**config.mk**
```make
export PLATFORM = asap7
export DESIGN_NAME = barrel_shifter
export DESIGN_NICKNAME = d
export VERILOG_FILES = /design/src/rtl/barrel_shifter.sv
export SDC_FILE = /design/constraint.sdc
export NUM_CORES = 1
export LEC_CHECK = 0
export BUFFER_PORTS_ARGS = -buffer_cell BUFx2_ASAP7_75t_R
export CORE_MARGIN = 1.2
export CORE_UTILIZATION = 56
export CORNER = TC
export DETAILED_ROUTE_END_ITERATION = 6
export GPL_TIMING_DRIVEN = 1
export HOLD_SLACK_MARGIN = 10.0
export PLACE_DENSITY = 0.77
export SYNTH_ARGS = -nofsm -noshare
export SYNTH_HDL_FRONTEND = slang
export SYNTH_SLANG_ARGS = --single-unit
```
**constraint.sdc**
```tcl
# times in ps, capacitances in fF
create_clock -name clk -period 510 [get_ports clk]
set_input_delay 102 -clock clk [delete_from_list [all_inputs] [get_ports clk]]
set_output_delay 102 -clock clk [all_outputs]
set_load 5 [all_outputs]
```
**src/rtl/barrel_shifter.sv**
```systemverilog
// 32-bit logarithmic barrel shifter with caller-supplied fill bit and a
// registered result (one-cycle latency, one result per cycle).
module barrel_shifter (
  input  logic        clk,
  input  logic        rst_n,
  input  logic [31:0] in,
  input  logic [4:0]  shamt,
  input  logic        dir,
  input  logic        feedinbit,
  output logic [31:0] out
);

  // One log-shifter stage: shift by a fixed step toward MSB (dir=0) or LSB
  // (dir=1), filling every vacated position with the fill bit.
  function automatic logic [31:0] shift_stage(
    input logic [31:0] v,
    input int          step,
    input logic        right,
    input logic        fill
  );
    logic [31:0] r;
    r = 32'h0000_0000;
    for (int i = 0; i < 32; i++) begin
      if (right) begin
        r[i] = (i + step <= 31) ? v[i + step] : fill;
      end else begin
        r[i] = (i >= step) ? v[i - step] : fill;
      end
    end
    return r;
  endfunction

  logic [31:0] stage_s [0:5];
  logic [31:0] out_r;

  assign stage_s[0] = in;

  genvar k;
  generate
    for (k = 0; k < 5; k++) begin : g_stage
      assign stage_s[k+1] = shamt[k] ? shift_stage(stage_s[k], (1 << k), dir, feedinbit)
                                     : stage_s[k];
    end
  endgenerate

  // Result register; reset forces a known zero regardless of input history.
  always_ff @(posedge clk or negedge rst_n) begin
    if (!rst_n) begin
      out_r <= 32'h0000_0000;
    end else begin
      out_r <= stage_s[5];
    end
  end

  assign out = out_r;

endmodule

```
==> results.toml, run 1 <==
[cts]
cts_tree = "done"
root_buffer = "BUFx4"
cts_sinks = 32
postCtsHoldBufs = 0
cts_buffer_depth = 2
clk_pin_slew_ps = 19
cts_buffers = 5
cts_setup_buffers = 0
post_cts_resized = 0
h-tree-depth = 2

[sta]
min_period_ps = 390
layout_setup_ws_ps = 120
setup_tns_ps = 0
post-route-period-util = 0.765
clock.fmax_ghz = 2.56
slew_headroom = 0.595
tightest_slew_ps = 130
setup_viol = 0
hold_viol = 0
report.final.slew_viol_count = 0
rsz0062_at_grt = "false"

[logic_synthesis]
ys_ff_latch = 32
synthFlopType = "DFFASRHQNx1"
ys_async_sr_fraction = 1.00
seq_area_frac_synth = 0.157
avgSynthCellArea_um2 = 0.113
ys_warn_count = 1
yosysUniqueCellTypes = 39
syn_inst = 684
synthesis.area_um2 = 77.1

[die]
pin_count = 73
dieHeight_um = 14.1
rows = 42
core_um2 = 132
die_area_um2 = 200
die_w_um = 14.1
initial_core_util = 0.583

[place]
place_ws_ps = 72.0
dp.cells = 824
dp_hpwl_um = 1530
io_buffers = 72
gp_congestion = 0.689

[cells_and_area]
largest_reg_flops = 32
drive_above_1_share = 0.486
utilization = 0.634
antenna_cells = 0
stdcell_count = 831
final_nets = 788
syn_to_final_growth_pct = 8.89

[setup_path]
critPathMaxStageDelay_ps = 48
cp_max_fo = 28
worstPathCellList = "BUFx3 > INVx2 > BUFx6f > OA211x2 > OR3x1 > AO21x1 > OA211x2 > OA21x2 > OA33x2"
crit_top_cell = "OA211x2"
critical_path_class = "input port to flop"
critPathRequiredTime_ps = 557
setup.worst_path.end_class = "flop"
slowest_stage = "OA211x2"
worst_path_dominant_cell_family = "compound AO/OA/AOI/OAI gates"
cp_num_buf_inv = 3
cp-start-kind = "input port"
cp.arrival_ps = 437

[power_and_ir_drop]
power_leakage_nw = 59.4
powerDensity_nw_per_um2 = 3980
worst_ir_drop_vdd_mv = 1.39

[min_path]
hp-class = "input port to async pin"

[job]
maxCapViolCount = 0

[routing]
first_iter_violations = 266
drcViolationCount = 0
ant_nets = 0
m4_length_um = 302
first_pass_iters = 4
vias_per_cell = 8.75
wl_per_cell_um = 2.38
top_layer = "M5"
num_vias = 7272
wl_um = 1980
wl_m2_um = 639
m3_length_um = 975

[grt]
grt_max_degree = 71
track_usage = 0.117
grt_overflow = 0
grt_pass1_vias = 6244
grt_first_pass_wirelength_um = 3090

[status]
status = "complete, no violations"
[stage by stage]
step,total power (W),hold slack (ps),cell area [um2]
after global routing,0.000343,69.3,83.9
after floorplan,0.000243,80.8,78.4
after CTS,0.000332,68.0,83.9
after global placement,0.000278,128,83.0
final,0.000334,67.2,83.9
after detailed placement,0.000280,128,83.0
[logic make-up (layout without fill, tap and decap cells)]
group	count (synthesis)	count (layout)	synth area share
AOI/OAI and AO/OA	295	295	0.472
and+or+nand+nor	234	234	0.273
buffers and inverters	122	154	0.0973
DFF	32	32	0.157
other	1	32	0.000568
[final cells by class]
cell class | count | area [um2]
Fill cell | 750 | 48.4
Inverter | 59 | 2.61
Timing Repair Buffer | 88 | 7.07
Multi-Input combinational cell | 529 | 57.4
Tap cell | 84 | 2.45
Clock buffer | 7 | 0.860
Tie cell | 32 | 1.40
Sequential cell | 32 | 12.1
[cell usage after synthesis (all sizes together), types with 2 or more instances]
master | instances | area, um2
AO21 | 61 | 5.34
AO222 | 5 | 0.875
AO33 | 2 | 0.292
AO22 | 3 | 0.394
DFFASRHQN | 32 | 12.1
AOI211 | 13 | 2.27
OA211 | 86 | 10.0
AND3 | 34 | 2.97
OR4 | 6 | 0.612
OR3 | 32 | 2.80
OR2 | 34 | 3.06
OA33 | 8 | 1.17
INV | 59 | 2.61
AOI221 | 3 | 0.612
BUF | 63 | 4.88
AO32 | 2 | 0.233
AND2 | 60 | 5.25
AO211 | 4 | 0.933
AO221 | 20 | 2.92
OA222 | 16 | 2.80
NOR3 | 4 | 0.642
AOI21 | 8 | 0.933
OA21 | 42 | 4.29
OA22 | 4 | 0.583
OAI21 | 11 | 1.28
OA31 | 5 | 1.09
NAND2 | 34 | 2.97
NOR2 | 27 | 2.36
[final timing paths]
path	from	endpoint	slack, ps	depth (start not counted)
worst max-delay path	dir	out[31]	120	9
worst min-delay path	rst_n	out[16]	67	1
max in group asynchronous	rst_n	out[20]	414	1
min in group clk	shamt[4]	out[9]	101	2
[per-layer routing]
metal  track usage  up-vias
M7               0        -
M6               0        0
M5          0.0280        0
M4          0.0236       63
M3           0.243      754
M2           0.271     3791
M1               -     2664
[cells in the final DEF, fill, tap and decap left out, types with 2 or more instances in the layout]
cell          n
OA211x2      86
BUFx2        71
AO21x1       61
AND2x2       60
INVx1        57
OA21x2       42
NAND2x1      34
AND3x1       34
OR2x2        33
OR3x1        32
DFFASRHQNx1  32
TIEHIx1      32
NOR2x1       27
AO221x1      20
OA222x2      16
AOI211x1     13
OAI21x1      11
BUFx3        11
AOI21x1       8
OA33x2        8
OR4x1         6
OA31x2        5
AO222x2       5
BUFx4         5
BUFx6f        5
AO211x2       4
NOR3x1        4
OA22x2        4
AO22x1        3
AOI221x1      3
INVx2         2
AO32x1        2
AO33x2        2
BUFx8         2
[where the power goes]
group	internal [W]	total, W	switching (W)
Sequential	0.0000749	0.0000775	0.00000266
Combinational	0.0000914	0.000204	0.000112
Clock	0.0000307	0.0000525	0.0000218
Power figures use the tool's default switching activity.
==> run 2: changes to the inputs <==
ABC_AREA = 1   (was unset)
CORE_UTILIZATION = 55   (was 56)
PLACE_DENSITY = 0.78   (was 0.77)
clock period = 335 ps   (was 510 ps; I/O delays follow)
==> results.toml, run 2 <==
[sta]
min_period_ps = 331
layout_setup_ws_ps = 4.24
tightest_slew_ps = 138
clock.fmax_ghz = 3.02
rsz0062_at_grt = "false"
post-route-period-util = 0.987
slew_headroom = 0.568
hold_viol = 0
report.final.slew_viol_count = 0
setup_viol = 0

[routing]
m3_length_um = 867
wl_per_cell_um = 1.78
drcViolationCount = 0
wl_um = 1620
ant_nets = 0
num_vias = 6116
m4_length_um = 120
wl_m2_um = 588
top_layer = "M5"
first_iter_violations = 138
first_pass_iters = 3
vias_per_cell = 6.74

[power_and_ir_drop]
power_leakage_nw = 57.3
powerDensity_nw_per_um2 = 5960
worst_ir_drop_vdd_mv = 2.12

[logic_synthesis]
synth_most_common_cell = "AOI21x1"
ys_warn_count = 1
synthesis.area_um2 = 81.5
yosysUniqueCellTypes = 25
syn_inst = 725
seq_area_frac_synth = 0.149
yosysTopAreaCellShare = 0.243
synth.area.top_cells = "AOI21x1 24%, NOR2x1 17%, NAND2x1 15%"
avgSynthCellArea_um2 = 0.112
synthFlopType = "DFFASRHQNx1"
ys_top_cells_by_count = "170 x AOI21x1, 159 x NOR2x1, 141 x NAND2x1"
ys_ff_latch = 32
ys_async_sr_fraction = 1.00
yosysTopAreaCell = "AOI21x1"

[die]
rows = 44
core_um2 = 144
die_w_um = 14.6
pin_count = 73
die_area_um2 = 212
initial_core_util = 0.567
dieHeight_um = 14.6

[setup_path]
crit_top_cell = "NOR2x1"
critPathMaxStageDelay_ps = 44
cp.arrival_ps = 365
slowest_stage = "BUFx24"
cp-start-kind = "input port"
setup.worst_path.end_class = "flop"
critPathRequiredTime_ps = 370
critical_path_class = "input port to flop"
worstPathCellList = "BUFx5 > BUFx6f > BUFx6f > BUFx24 > NOR2x1 > OAI21x1 > NOR2x1 > AOI21x1 > NOR2x1 > AOI21x1"
cp_max_fo = 65

[cts]
root_buffer = "BUFx4"
h-tree-depth = 2
cts_buffers = 5
postCtsHoldBufs = 0
cts_buffer_depth = 2
cts_sinks = 32
post_cts_resized = 0
clk_pin_slew_ps = 20
cts_tree = "done"
cts_setup_buffers = 0

[grt]
grt_max_degree = 66
grt_pass1_vias = 5820
grt_first_pass_wirelength_um = 2720
grt_overflow = 0
track_usage = 0.0956

[cells_and_area]
largest_reg_flops = 32
final_cell_mix = "170 x AOI21x1, 159 x NOR2x1, 141 x NAND2x1"
finalInstanceArea_um2 = 89.3
final_nets = 860
regArea_um2 = 12.1
final_common_cell = "AOI21x1"
drive_above_1_share = 0.178
antenna_cells = 0
nFillCells = 768
multi_input_area_um2 = 59.5
syn_to_final_growth_pct = 9.61

[place]
place_area_um2 = 88.4
dp_hpwl_um = 1380
gp_congestion = 0.579
place_ws_ps = -37.9
io_buffers = 72

[min_path]
hp-class = "input port to async pin"

[status]
status = "complete, no violations"

[job]
maxCapViolCount = 0
run 2: cell types whose count changed after synthesis, moves of 16 or more:
cell     delta
AND2x2     -52
AND3x1     -34
AO21x1     -59
AO221x1    -20
AOI21x1   +162
BUFx2      -43
NAND2x1   +107
NOR2x1    +132
OA211x2    -85
OA21x2     -42
OA222x2    -16
OAI21x1    +73
OR2x2      -32
OR3x1      -32
run 2: layout make-up:
type,count,area share
clock buffers,7,0.00963
clock inverters,1,0.000816
inverters,49,0.0269
multi-input cells,583,0.666
flip-flops and latches,32,0.136
well taps,88,0.0287
tie cells,32,0.0157
repair buffers,116,0.116
run 2: layer usage:
metal | track usage | vias up
M6 | 0 | 0
M2 | 0.218 | 3285
M5 | 0.0200 | 0
M3 | 0.207 | 297
M1 | - | 2492
M4 | 0.0143 | 42
M7 | 0 | -
run 2: worst max-delay path, delay by kind of cell:
family | cells | cell delay, ps
AO/OA/AOI/OAI | 3 | 69
buffers and inverters | 4 | 136
AND/OR/NAND/NOR | 3 | 62
run 2: logic make-up (layout without fill, tap and decap cells):
group | Yosys count | after routing | synth area share
AOI/OAI and AO/OA | 263 | 263 | 0.378
and+or+nand+nor | 320 | 320 | 0.352
other | 1 | 32 | 0.000537
buffers and inverters | 109 | 173 | 0.120
DFF | 32 | 32 | 0.149
run 2: final timing paths:
kind	from	end	slack [ps]	cells past startpoint
max	dir	out[21]	4	10
min	rst_n	out[16]	32	1
max in group asynchronous	rst_n	out[12]	271	1
min in group clk	shamt[4]	out[8]	43	3
run 2: stage by stage:
step,total power (W),hold WS [ps],setup TNS (ps),util,instances
global route,0.000553,35.8,0,0.621,908
global placement,0.000445,94.5,-709,0.615,900
finish,0.000532,31.9,0,0.621,908
CTS,0.000534,33.1,0,0.621,908
detailed placement,0.000450,95.1,-895,0.615,900
floorplan,0.000398,45.8,0,-,756
run 2: where the power goes:
group,switching (W),total [W],internal (W)
logic,0.000225,0.000329,0.000103
clock network,0.0000374,0.0000852,0.0000479
registers,0.00000429,0.000118,0.000114
==> run 3: changes to the inputs <==
==> constraint.sdc (replaced) <==
# times in ps, capacitances in fF
create_clock -name clk -period 335 [get_ports clk]
set_input_delay 33.5 -clock clk [delete_from_list [all_inputs] [get_ports clk]]
set_output_delay 33.5 -clock clk [all_outputs]
set_load 5 [all_outputs]
==> results.toml, run 3 (synthesis gave the netlist of run 2 again) <==
[die]
initial_core_util = 0.567
die_w_um = 14.6
pin_count = 73
dieHeight_um = 14.6
die_area_um2 = 212
rows = 44
core_um2 = 144

[cells_and_area]
final_nets = 851
antenna_cells = 0
final_common_cell = "AOI21x1"
utilization = 0.614
largest_reg_flops = 32
syn_to_final_growth_pct = 8.25
finalInstanceArea_um2 = 88.2
multi_input_area_um2 = 59.5
final_cell_mix = "170 x AOI21x1, 159 x NOR2x1, 141 x NAND2x1"
nFillCells = 800
regArea_um2 = 12.1
stdcell_count = 899
drive_above_1_share = 0.169

[routing]
ant_nets = 0
drcViolationCount = 0
vias_per_cell = 6.91
num_vias = 6209
wl_per_cell_um = 1.81
first_iter_violations = 85
wl_um = 1630
first_pass_iters = 4

[sta]
report.final.slew_viol_count = 0
clock.fmax_ghz = 3.57
min_period_ps = 280
rsz0062_at_grt = "false"
setup_viol = 0
tightest_slew_ps = 144
hold_viol = 0
setup_tns_ps = 0
slew_headroom = 0.549
post-route-period-util = 0.837

[place]
io_buffers = 72
dp.cells = 889
place_area_um2 = 87.2
gp_congestion = 0.608
dp_hpwl_um = 1350

[grt]
grt_first_pass_wirelength_um = 2700
grt_pass1_vias = 5823
grt_use_m3 = 0.205
use_m4 = 0.0138
busiest_layer = "M2"
grt_overflow = 0
grt_use_m2 = 0.216
track_usage = 0.0950
grt_max_degree = 42

[setup_path]
cp-start-kind = "input port"
cp.arrival_ps = 318
setup.worst_path.end_class = "flop"
cp_num_buf_inv = 4
worstPathCellList = "BUFx5 > BUFx3 > BUFx6f > BUFx10 > AOI21x1 > AOI21x1 > NOR2x1 > AOI21x1 > NOR2x1 > AOI21x1"
slowest_stage = "BUFx3"
crit_top_cell = "AOI21x1"
worst_path_dominant_cell_family = "buffers and inverters"
critPathRequiredTime_ps = 373
critical_path_class = "input port to flop"
cp_max_fo = 35
critPathMaxStageDelay_ps = 40

[cts]
cts_buffer_depth = 2
clk_pin_slew_ps = 23
h-tree-depth = 2
root_buffer = "BUFx4"
cts_sinks = 32
post_cts_resized = 0
cts_buffers = 5
postCtsHoldBufs = 2
cts_setup_buffers = 0
cts_tree = "done"

[power_and_ir_drop]
worst_ir_drop_vdd_mv = 1.78
powerDensity_nw_per_um2 = 5980
power_leakage_nw = 55.9

[job]
maxCapViolCount = 0

[status]
status = "complete, no violations"

[min_path]
hp-class = "input port to async pin"
run 3: cell count changes in the layout (fill, tap and decap cells not counted), sizes merged:
cell	previous run	this run
BUF	123	113
INV	50	51
run 3: area by class of cell:
| cell class | count | share of cell area |
|---|---|---|
| well taps | 88 | 0.0291 |
| clock inverters | 2 | 0.00182 |
| clock buffers | 6 | 0.00810 |
| inverters | 49 | 0.0273 |
| flip-flops and latches | 32 | 0.138 |
| tie cells | 32 | 0.0159 |
| repair buffers | 107 | 0.106 |
| multi-input cells | 583 | 0.675 |
run 3: routing by layer:
layer,wire (um),up-vias
M6,0,0
M3,868,308
M5,46,0
M4,118,43
M1,-,2474
M7,0,-
M2,592,3384
run 3: final timing paths:
| kind | end | depth (start not counted) | from |
|---|---|---|---|
| min in group clk | out[8] | 4 | shamt[4] |
| setup / recovery | out[23] | 10 | dir |
| max in group asynchronous | out[10] | 2 | rst_n |
| hold / removal | out[23] | 2 | rst_n |
run 3: power by group:
part           leakage [nW]  switching (W)  internal, W  total (W)
registers              5.90     0.00000425     0.000114   0.000118
clock network          1.08      0.0000420    0.0000420  0.0000840
logic                  48.9       0.000225     0.000101   0.000326
total                  55.9       0.000271     0.000256   0.000528
run 3: stage by stage:
stage | power, W | setup WS [ps] | hold WS (ps)
final | 0.000528 | 54.6 | 11.7
after global routing | 0.000548 | 44.9 | 16.9
after CTS | 0.000528 | 60.0 | 15.2
after detailed placement | 0.000446 | -6.30 | 63.3
after global placement | 0.000442 | 0.842 | 61.7
after floorplan | 0.000398 | 49.5 | 12.3
